### src/rtl/atm_keypad_entry_if.sv
// atm_keypad_entry_if: keypad strobe in, one complete ATM transaction request out.
// The master side drives keys and txn_ready; the slave (entry block) drives the request.
interface atm_keypad_entry_if;
    logic        key_valid;
    logic [3:0]  key_code;
    logic        txn_ready;
    logic        txn_valid;
    logic [2:0]  operation;
    logic [3:0]  acc_num;
    logic [15:0] pin;
    logic [15:0] amount;
    logic [15:0] new_pin;
    logic        language;
    logic [2:0]  entry_state;
    logic [2:0]  digit_count;
    logic        err;
    modport master (
        output key_valid, key_code, txn_ready,
        input  txn_valid, operation, acc_num, pin, amount, new_pin, language,
               entry_state, digit_count, err
    );
    modport slave (
        input  key_valid, key_code, txn_ready,
        output txn_valid, operation, acc_num, pin, amount, new_pin, language,
               entry_state, digit_count, err
    );
endinterface

### src/rtl/atm_keypad_entry.sv
// atm_keypad_entry: keypad keystrokes to one ATM request (account, PIN, operation, amount/new PIN).
// Optional idle-keystroke timeout under macro ENTRY_TIMEOUT_EN.
module atm_keypad_entry #(
    parameter int AMT_DIGITS     = 5,
    parameter int PIN_DIGITS     = 4,
    parameter int TIMEOUT_CYCLES = 1000
) (
    input logic               clk,
    input logic               rst_n,
    atm_keypad_entry_if.slave io_bus
);
    typedef enum logic [2:0] {
        S_IDLE = 3'd0, S_ACC = 3'd1, S_PIN = 3'd2, S_OP = 3'd3,
        S_AMT = 3'd4, S_NEWPIN = 3'd5, S_SEND = 3'd6
    } state_t;

    state_t      r_state;
    logic [3:0]  r_acc;
    logic [15:0] r_pin, r_newpin, r_amt;
    logic [2:0]  r_op, r_cnt;
    logic        r_lang, r_err, r_valid;

    logic        w_digit, w_enter, w_clear, w_cancel, w_lang, w_in_entry, w_timeout, w_abort;
    logic [3:0]  w_d;
    logic [7:0]  w_acc_next;
    logic [19:0] w_amt_next;
    logic [15:0] w_nib;

    assign w_d        = io_bus.key_code;
    assign w_digit    = io_bus.key_valid && w_d <= 4'd9;
    assign w_enter    = io_bus.key_valid && w_d == 4'hA;
    assign w_cancel   = io_bus.key_valid && w_d == 4'hB;
    assign w_clear    = io_bus.key_valid && w_d == 4'hC;
    assign w_lang     = io_bus.key_valid && w_d == 4'hD;
    assign w_in_entry = r_state inside {S_ACC, S_PIN, S_OP, S_AMT, S_NEWPIN};
    assign w_acc_next = {4'd0, r_acc} * 8'd10 + {4'd0, w_d};
    assign w_amt_next = {4'd0, r_amt} * 20'd10 + {16'd0, w_d};
    // Digit placed at the nibble for its position, so the first digit always sits in [15:12]
    assign w_nib      = {w_d, 12'd0} >> {r_cnt[1:0], 2'b00};

`ifdef ENTRY_TIMEOUT_EN
    localparam int TW = $clog2(TIMEOUT_CYCLES + 1);
    logic [TW-1:0] r_tmr;
    assign w_timeout = w_in_entry && !io_bus.key_valid && r_tmr == TW'(TIMEOUT_CYCLES - 1);
    always_ff @(posedge clk or negedge rst_n) begin
        if (!rst_n) r_tmr <= '0;
        else r_tmr <= (w_in_entry && !io_bus.key_valid && !w_timeout) ? r_tmr + 1'b1 : '0;
    end
`else
    assign w_timeout = 1'b0;
`endif

    // SEND leaves only through the handshake; every other state leaves on CANCEL or timeout
    assign w_abort = (r_state == S_SEND) ? io_bus.txn_ready : (w_cancel || w_timeout);

    always_ff @(posedge clk or negedge rst_n) begin
        if (!rst_n) begin
            r_state  <= S_IDLE;
            r_acc    <= '0;
            r_pin    <= '0;
            r_newpin <= '0;
            r_amt    <= '0;
            r_op     <= '0;
            r_cnt    <= '0;
            r_lang   <= 1'b0;
            r_err    <= 1'b0;
            r_valid  <= 1'b0;
        end else begin
            r_err <= 1'b0;
            if (w_abort) begin
                r_state  <= S_IDLE;
                r_acc    <= '0;
                r_pin    <= '0;
                r_newpin <= '0;
                r_amt    <= '0;
                r_op     <= '0;
                r_cnt    <= '0;
                r_valid  <= 1'b0;
                r_err    <= w_timeout;
            end else begin
                case (r_state)
                    S_IDLE: begin
                        if (w_digit) begin
                            r_acc   <= w_d;
                            r_cnt   <= 3'd1;
                            r_state <= S_ACC;
                        end else if (w_lang) r_lang <= ~r_lang;
                    end
                    S_ACC: begin
                        if (w_digit) begin
                            if (r_cnt < 3'd2 && w_acc_next <= 8'd15) begin
                                r_acc <= w_acc_next[3:0];
                                r_cnt <= r_cnt + 3'd1;
                            end else r_err <= 1'b1;
                        end else if (w_enter) begin
                            if (r_cnt != 3'd0) begin
                                r_state <= S_PIN;
                                r_cnt   <= '0;
                            end else r_err <= 1'b1;
                        end else if (w_clear) begin
                            r_acc <= '0;
                            r_cnt <= '0;
                        end
                    end
                    S_PIN, S_NEWPIN: begin
                        if (w_digit) begin
                            if (r_cnt < 3'(PIN_DIGITS)) begin
                                if (r_state == S_PIN) r_pin <= r_pin | w_nib;
                                else r_newpin <= r_newpin | w_nib;
                                r_cnt <= r_cnt + 3'd1;
                            end else r_err <= 1'b1;
                        end else if (w_enter) begin
                            if (r_cnt == 3'(PIN_DIGITS)) begin
                                r_state <= (r_state == S_PIN) ? S_OP : S_SEND;
                                r_valid <= r_state == S_NEWPIN;
                                r_cnt   <= '0;
                            end else r_err <= 1'b1;
                        end else if (w_clear) begin
                            if (r_state == S_PIN) r_pin <= '0;
                            else r_newpin <= '0;
                            r_cnt <= '0;
                        end
                    end
                    S_OP: begin
                        if (w_digit) begin
                            if (w_d >= 4'd1 && w_d <= 4'd4) begin
                                r_op  <= w_d[2:0];
                                r_cnt <= 3'd1;
                            end else r_err <= 1'b1;
                        end else if (w_enter) begin
                            if (r_op != 3'd0) begin
                                r_state <= (r_op == 3'd1) ? S_SEND : (r_op == 3'd4) ? S_NEWPIN : S_AMT;
                                r_valid <= r_op == 3'd1;
                                r_cnt   <= '0;
                            end else r_err <= 1'b1;
                        end else if (w_clear) begin
                            r_op  <= '0;
                            r_cnt <= '0;
                        end
                    end
                    S_AMT: begin
                        if (w_digit) begin
                            if (r_cnt < 3'(AMT_DIGITS) && w_amt_next <= 20'd65535) begin
                                r_amt <= w_amt_next[15:0];
                                r_cnt <= r_cnt + 3'd1;
                            end else r_err <= 1'b1;
                        end else if (w_enter) begin
                            if (r_amt != 16'd0) begin
                                r_state <= S_SEND;
                                r_valid <= 1'b1;
                                r_cnt   <= '0;
                            end else r_err <= 1'b1;
                        end else if (w_clear) begin
                            r_amt <= '0;
                            r_cnt <= '0;
                        end
                    end
                    S_SEND: ;
                    default: r_state <= S_IDLE;
                endcase
            end
        end
    end

    assign io_bus.txn_valid   = r_valid;
    assign io_bus.operation   = r_op;
    assign io_bus.acc_num     = r_acc;
    assign io_bus.pin         = r_pin;
    assign io_bus.amount      = r_amt;
    assign io_bus.new_pin     = r_newpin;
    assign io_bus.language    = r_lang;
    assign io_bus.entry_state = r_state;
    assign io_bus.digit_count = r_cnt;
    assign io_bus.err         = r_err;
endmodule

### src/flat_wrapper.sv
// flat-port wrapper written by rule: the top's interface ports become plain ports
module atm_keypad_entry_flat 
#(
    parameter int AMT_DIGITS     = 5,
    parameter int PIN_DIGITS     = 4,
    parameter int TIMEOUT_CYCLES = 1000
)
  (clk, rst_n, io_bus_key_valid, io_bus_key_code, io_bus_txn_ready, io_bus_txn_valid, io_bus_operation, io_bus_acc_num, io_bus_pin, io_bus_amount, io_bus_new_pin, io_bus_language, io_bus_entry_state, io_bus_digit_count, io_bus_err);
  atm_keypad_entry_if io_bus_i ();
  input logic clk;
  input logic rst_n;
  input wire logic [$bits(io_bus_i.key_valid)-1:0] io_bus_key_valid;
  input wire logic [$bits(io_bus_i.key_code)-1:0] io_bus_key_code;
  input wire logic [$bits(io_bus_i.txn_ready)-1:0] io_bus_txn_ready;
  output wire logic [$bits(io_bus_i.txn_valid)-1:0] io_bus_txn_valid;
  output wire logic [$bits(io_bus_i.operation)-1:0] io_bus_operation;
  output wire logic [$bits(io_bus_i.acc_num)-1:0] io_bus_acc_num;
  output wire logic [$bits(io_bus_i.pin)-1:0] io_bus_pin;
  output wire logic [$bits(io_bus_i.amount)-1:0] io_bus_amount;
  output wire logic [$bits(io_bus_i.new_pin)-1:0] io_bus_new_pin;
  output wire logic [$bits(io_bus_i.language)-1:0] io_bus_language;
  output wire logic [$bits(io_bus_i.entry_state)-1:0] io_bus_entry_state;
  output wire logic [$bits(io_bus_i.digit_count)-1:0] io_bus_digit_count;
  output wire logic [$bits(io_bus_i.err)-1:0] io_bus_err;
  assign io_bus_i.key_valid = io_bus_key_valid;
  assign io_bus_i.key_code = io_bus_key_code;
  assign io_bus_i.txn_ready = io_bus_txn_ready;
  assign io_bus_txn_valid = io_bus_i.txn_valid;
  assign io_bus_operation = io_bus_i.operation;
  assign io_bus_acc_num = io_bus_i.acc_num;
  assign io_bus_pin = io_bus_i.pin;
  assign io_bus_amount = io_bus_i.amount;
  assign io_bus_new_pin = io_bus_i.new_pin;
  assign io_bus_language = io_bus_i.language;
  assign io_bus_entry_state = io_bus_i.entry_state;
  assign io_bus_digit_count = io_bus_i.digit_count;
  assign io_bus_err = io_bus_i.err;
  atm_keypad_entry #(.AMT_DIGITS(AMT_DIGITS), .PIN_DIGITS(PIN_DIGITS), .TIMEOUT_CYCLES(TIMEOUT_CYCLES)) u_core (.clk(clk), .rst_n(rst_n), .io_bus(io_bus_i));
endmodule
### config.mk
export PLATFORM = asap7
export DESIGN_NAME = atm_keypad_entry_flat
export DESIGN_NICKNAME = d
export VERILOG_FILES = /design/src/rtl/atm_keypad_entry_if.sv /design/src/rtl/atm_keypad_entry.sv /design/src/flat_wrapper.sv
export SDC_FILE = /design/constraint.sdc
export NUM_CORES = 1
export LEC_CHECK = 0
export BUFFER_PORTS_ARGS = -buffer_cell BUFx2_ASAP7_75t_R
export CORE_MARGIN = 1
export CORE_UTILIZATION = 49
export CORNER = WC
export DETAILED_ROUTE_END_ITERATION = 12
export PLACE_DENSITY = 0.7
export SYNTH_ARGS = -nofsm -noshare
export SYNTH_HDL_FRONTEND = slang
export SYNTH_SLANG_ARGS = --single-unit
### constraint.sdc
# times in ps, capacitances in fF
create_clock -name clk -period 2080 [get_ports clk]
set_clock_uncertainty 5 [all_clocks]
set_input_delay 208 -clock clk [delete_from_list [all_inputs] [get_ports clk]]
set_output_delay 208 -clock clk [all_outputs]
set_load 1 [all_outputs]
==> impl_results.rst <==
.. list-table::
   :header-rows: 1

   * - Metric
     - Value
   * - DPL Wire Length
     - 1270 um
   * - Detail-routed net length per standard cell
     - 2.01 um
   * - Number of sinks handled by clock tree synthesis
     - 64
   * - Worst flop-to-flop path endpoint
     - u_core.io_bus.amount[7]
   * - Number of synthesis warnings
     - 1
   * - Die Area
     - 219 um^2
   * - Class of the worst hold path
     - reg2reg
   * - Final core utilization
     - 55.3%
   * - Largest cells by area after synthesis
     - DFFASRHQNx1_ASAP7_75t_R 30%, OA21x2_ASAP7_75t_R 7.1%, AND3x1_ASAP7_75t_R 5.8%
   * - Fin crit share
     - 43.8%
   * - Violation count after the first detailed-routing iteration
     - 146
   * - Cell-by-cell listing of the critical path
     - NOR2x1 -> AND2x2 -> FAx1 -> NOR2x1 -> AO22x1 -> AO22x2 -> XNOR2x1 -> NOR3x2 -> AND5x2 -> AND3x4 -> AND4x2 -> OA21x2 -> NOR2x2 -> OAI21x1
   * - Worst reg2reg path startpoint
     - u_core.io_bus.amount[2]
   * - Antenna cells
     - 0
   * - Max Root-Sink Buffers
     - 2
   * - Library cell occupying the most area in the post-synthesis netlist
     - DFFASRHQNx1_ASAP7_75t_R
   * - Worst vdd ir
     - 0.000551 V
   * - Most used cell, CP
     - NOR2x1_ASAP7_75t_R
   * - Highest routed layer
     - M5
   * - M4 wire len
     - 189 um
   * - Setup repair after global routing missed its margin
     - no
   * - Slew Limit Headroom
     - 20.7%
   * - Initial core utilization
     - 49.8%
   * - Most common flop cell mapped by yosys
     - DFFASRHQNx1_ASAP7_75t_R
   * - CP startpoint kind
     - flip-flop
   * - Gr ovfl total
     - 0
   * - Setup Fix Bufs, Post-CTS
     - 0
   * - Run status
     - completed
   * - Cell with the largest stage delay on the worst path
     - DFFASRHQNx1_ASAP7_75t_R
   * - M3 Routed Length
     - 825 um
   * - Portion of the post-synthesis area used by sequential elements
     - 30.2%
   * - Final Hold Vio Count
     - 0
   * - Routability cong.
     - 0.564
   * - Detailed-routing wirelength on M2
     - 640 um
   * - Cell Pwr Density
     - 2420 mW/mm^2
   * - Die height
     - 14.8 um
   * - Endpoint with the worst hold slack
     - u_core.io_bus.txn_valid
   * - Setup slack of the most critical reg-to-reg path
     - 1170 ps
   * - Cell variety after synth
     - 47
   * - Later-pin clock latency in the skew report
     - 90 ps
   * - Number of global-route vias before repair
     - 5455
   * - Syn-to-layout area delta
     - 11.2%
   * - Highest achievable clock rate
     - 1100 MHz
   * - Power after layout
     - 0.217 mW
   * - Maximum number of pins on one net before global-route repair
     - 42
   * - Average size of a mapped cell
     - 0.126 um^2
   * - Number of vias per cell after detailed routing
     - 7.29
   * - Buffers added on ports
     - 71
   * - Count of boundary I/O pins
     - 72
   * - Final nets
     - 754
   * - Post-synthesis instance area
     - 80.5 um^2
   * - Startpoint of the worst hold path
     - u_core.io_bus.txn_valid
   * - Share of final-layout standard cells stronger than drive strength 1
     - 36.2%
   * - Clock tree from TritonCTS
     - built
   * - Instance count of the mapped netlist
     - 637
   * - Number of buffers inserted by hold repair at cts
     - 0
   * - Final wirelength
     - 1690 um
   * - Worst slack on hold paths
     - 100 ps
   * - Count of maximum capacitance violations
     - 0
   * - Post-synth top area share
     - 30.2%
   * - Clk pin slew, worst setup/hold paths
     - 32 ps
   * - Fraction of synthesis flops using an asynchronous set or reset pin
     - 100%
   * - Overall track demand over capacity in global routing
     - 9.54%
   * - Launching element of the worst setup path
     - u_core.io_bus.amount[2]
   * - Number of cells traversed by the worst register-to-register path
     - 14
   * - Arrival time reported for the critical path endpoint
     - 958 ps
   * - Number of stages on the worst hold path
     - 2
   * - Required time at the endpoint of the critical path
     - 2128 ps
   * - Total iterations of the first detailed-routing run
     - 4
   * - Critical Path End Type
     - flip-flop
   * - CTS Root Cell
     - BUFx4_ASAP7_75t_R
   * - Fin Setup TNS
     - 0 ps
   * - Final Slew Violations
     - 0
   * - Filler cell count in the final layout
     - 875
   * - Standard cell core area
     - 162 um^2
   * - Maximum fanout along the worst path
     - 12
   * - # DRC
     - 0
   * - Number of buffers created by CTS
     - 9
   * - Crit path kind
     - reg2reg
   * - Measured slew at the worst slew-check pin
     - 254 ps
   * - Die boundary width
     - 14.8 um
   * - Setup Viol. Count Final
     - 0
   * - Number of gates given a new drive strength after cts
     - 0
   * - Remaining antenna violation count
     - 0
   * - Total via count in the routed design
     - 6121
   * - Crit path time final
     - 910 ps
   * - Leakage
     - 997 nW
   * - Highest cell delay on the worst timing path
     - 157 ps
   * - Placement Rows
     - 47
   * - Number of synthesized register bits
     - 64
   * - Deepest level of the CTS H-tree
     - 3
   * - First-pass GRT wire length
     - 2680 um
## state kept, by name, summed over array words and instances (netlist names)
register,flops
u_core.io_bus.acc_num,4
u_core.io_bus.amount,16
u_core.io_bus.digit_count,3
u_core.io_bus.entry_state,3
u_core.io_bus.err,1
u_core.io_bus.language,1
u_core.io_bus.new_pin,16
u_core.io_bus.operation,3
u_core.io_bus.pin,16
u_core.io_bus.txn_valid,1
## cells in the mapped netlist (5+ instances only)
| cell type | count |
|---|---|
| AND2x2_ASAP7_75t_R | 38 |
| AND3x1_ASAP7_75t_R | 53 |
| AND4x1_ASAP7_75t_R | 10 |
| AO21x1_ASAP7_75t_R | 46 |
| AO221x1_ASAP7_75t_R | 7 |
| AO22x1_ASAP7_75t_R | 8 |
| AO32x1_ASAP7_75t_R | 7 |
| AOI21x1_ASAP7_75t_R | 8 |
| BUFx2_ASAP7_75t_R | 29 |
| BUFx3_ASAP7_75t_R | 9 |
| BUFx6f_ASAP7_75t_R | 5 |
| DFFASRHQNx1_ASAP7_75t_R | 64 |
| FAx1_ASAP7_75t_R | 5 |
| INVx1_ASAP7_75t_R | 75 |
| MAJx2_ASAP7_75t_R | 5 |
| NAND2x1_ASAP7_75t_R | 31 |
| NOR2x1_ASAP7_75t_R | 25 |
| OA21x2_ASAP7_75t_R | 56 |
| OAI21x1_ASAP7_75t_R | 24 |
| OR2x2_ASAP7_75t_R | 18 |
| OR3x1_ASAP7_75t_R | 20 |
| OR4x1_ASAP7_75t_R | 12 |
| XNOR2x2_ASAP7_75t_R | 27 |
| XOR2x2_ASAP7_75t_R | 16 |
## stage by stage
stage	cell area, um^2	std cells	setup slack (ps)
after CTS	89.5	840	1172
after floorplan	83.2	700	1207
after detailed placement	87.6	824	1135
after global placement	87.6	824	1146
after global routing	89.5	840	1140
final	89.5	840	1170
## final cells by class
type / count / area, um^2 / share of cell area [%]
inverters: 79 / 3.51 / 3.93
repair buffers: 74 / 5.41 / 6.05
clock inverters: 3 / 0.262 / 0.293
flip-flops and latches: 64 / 24.3 / 27.1
multi-input cells: 449 / 48.9 / 54.7
clock buffers: 13 / 1.57 / 1.76
tie cells: 64 / 2.80 / 3.13
well taps: 94 / 2.74 / 3.06
## worst max-delay path: cells and delay by family (launching register included)
kind | cells | cell delay (ps)
AO/OA/AOI/OAI | 4 | 177
flip-flops | 1 | 157
XOR/XNOR | 1 | 47
AND/OR/NAND/NOR | 8 | 408
adder cells (fa/ha/maj) | 1 | 74
## logic make-up (layout without fill, tap and decap cells)
kind of cell	count (synthesis)	count (layout)	share of synthesized area, %
AND/OR/NAND/NOR	221	221	25.8
adder cells (fa/ha/maj)	10	10	2.08
flip-flops	64	64	30.2
other	1	64	0.0544
buffers and inverters	123	169	9.02
XOR/XNOR	45	45	9.01
AO/OA/AOI/OAI	173	173	23.9
## cell usage in the layout (no fill, tap or decap), types with 5 or more instances in the layout
| cell | netlist | routed |
|---|---|---|
| AND2x2_ASAP7_75t_R | 38 | 38 |
| AND3x1_ASAP7_75t_R | 53 | 53 |
| AND4x1_ASAP7_75t_R | 10 | 10 |
| AO21x1_ASAP7_75t_R | 46 | 46 |
| AO221x1_ASAP7_75t_R | 7 | 7 |
| AO22x1_ASAP7_75t_R | 8 | 8 |
| AO32x1_ASAP7_75t_R | 7 | 7 |
| AOI21x1_ASAP7_75t_R | 8 | 8 |
| BUFx2_ASAP7_75t_R | 29 | 74 |
| BUFx4_ASAP7_75t_R | 0 | 9 |
| DFFASRHQNx1_ASAP7_75t_R | 64 | 64 |
| FAx1_ASAP7_75t_R | 5 | 5 |
| INVx1_ASAP7_75t_R | 75 | 75 |
| MAJx2_ASAP7_75t_R | 5 | 5 |
| NAND2x1_ASAP7_75t_R | 31 | 31 |
| NOR2x1_ASAP7_75t_R | 25 | 25 |
| OA21x2_ASAP7_75t_R | 56 | 56 |
| OAI21x1_ASAP7_75t_R | 24 | 24 |
| OR2x2_ASAP7_75t_R | 18 | 18 |
| OR3x1_ASAP7_75t_R | 20 | 20 |
| OR4x1_ASAP7_75t_R | 12 | 12 |
| TIEHIx1_ASAP7_75t_R | 1 | 64 |
| XNOR2x2_ASAP7_75t_R | 27 | 27 |
| XOR2x2_ASAP7_75t_R | 16 | 16 |
## how the worst max path moves through the flow
stage	end	slack [ps]	depth (start not counted)
final	u_core.io_bus.amount[7]	1170	14
after floorplan	u_core.io_bus.amount[5]	1207	15
after detailed placement	u_core.io_bus.amount[7]	1135	14
after global placement	u_core.io_bus.err	1146	14
after global routing	u_core.io_bus.amount[7]	1140	14
after CTS	u_core.io_bus.amount[7]	1172	14
## report_power, final
group          total, mW  leakage [nW]  switching, mW  internal [mW]
registers         0.0590           131         0.0184         0.0405
logic              0.136           834         0.0639         0.0709
clock network     0.0218          31.8         0.0104         0.0114
total              0.217           997         0.0927          0.123
## metal layers
metal / global-route usage (%) / up-vias
M3: 18.5 / 387
M5: 1.97 / 0
M2: 23.4 / 3395
M6: 0 / 0
M1: - / 2294
M4: 2.68 / 45
M7: 0 / -
(Power assumes the default switching activity.)
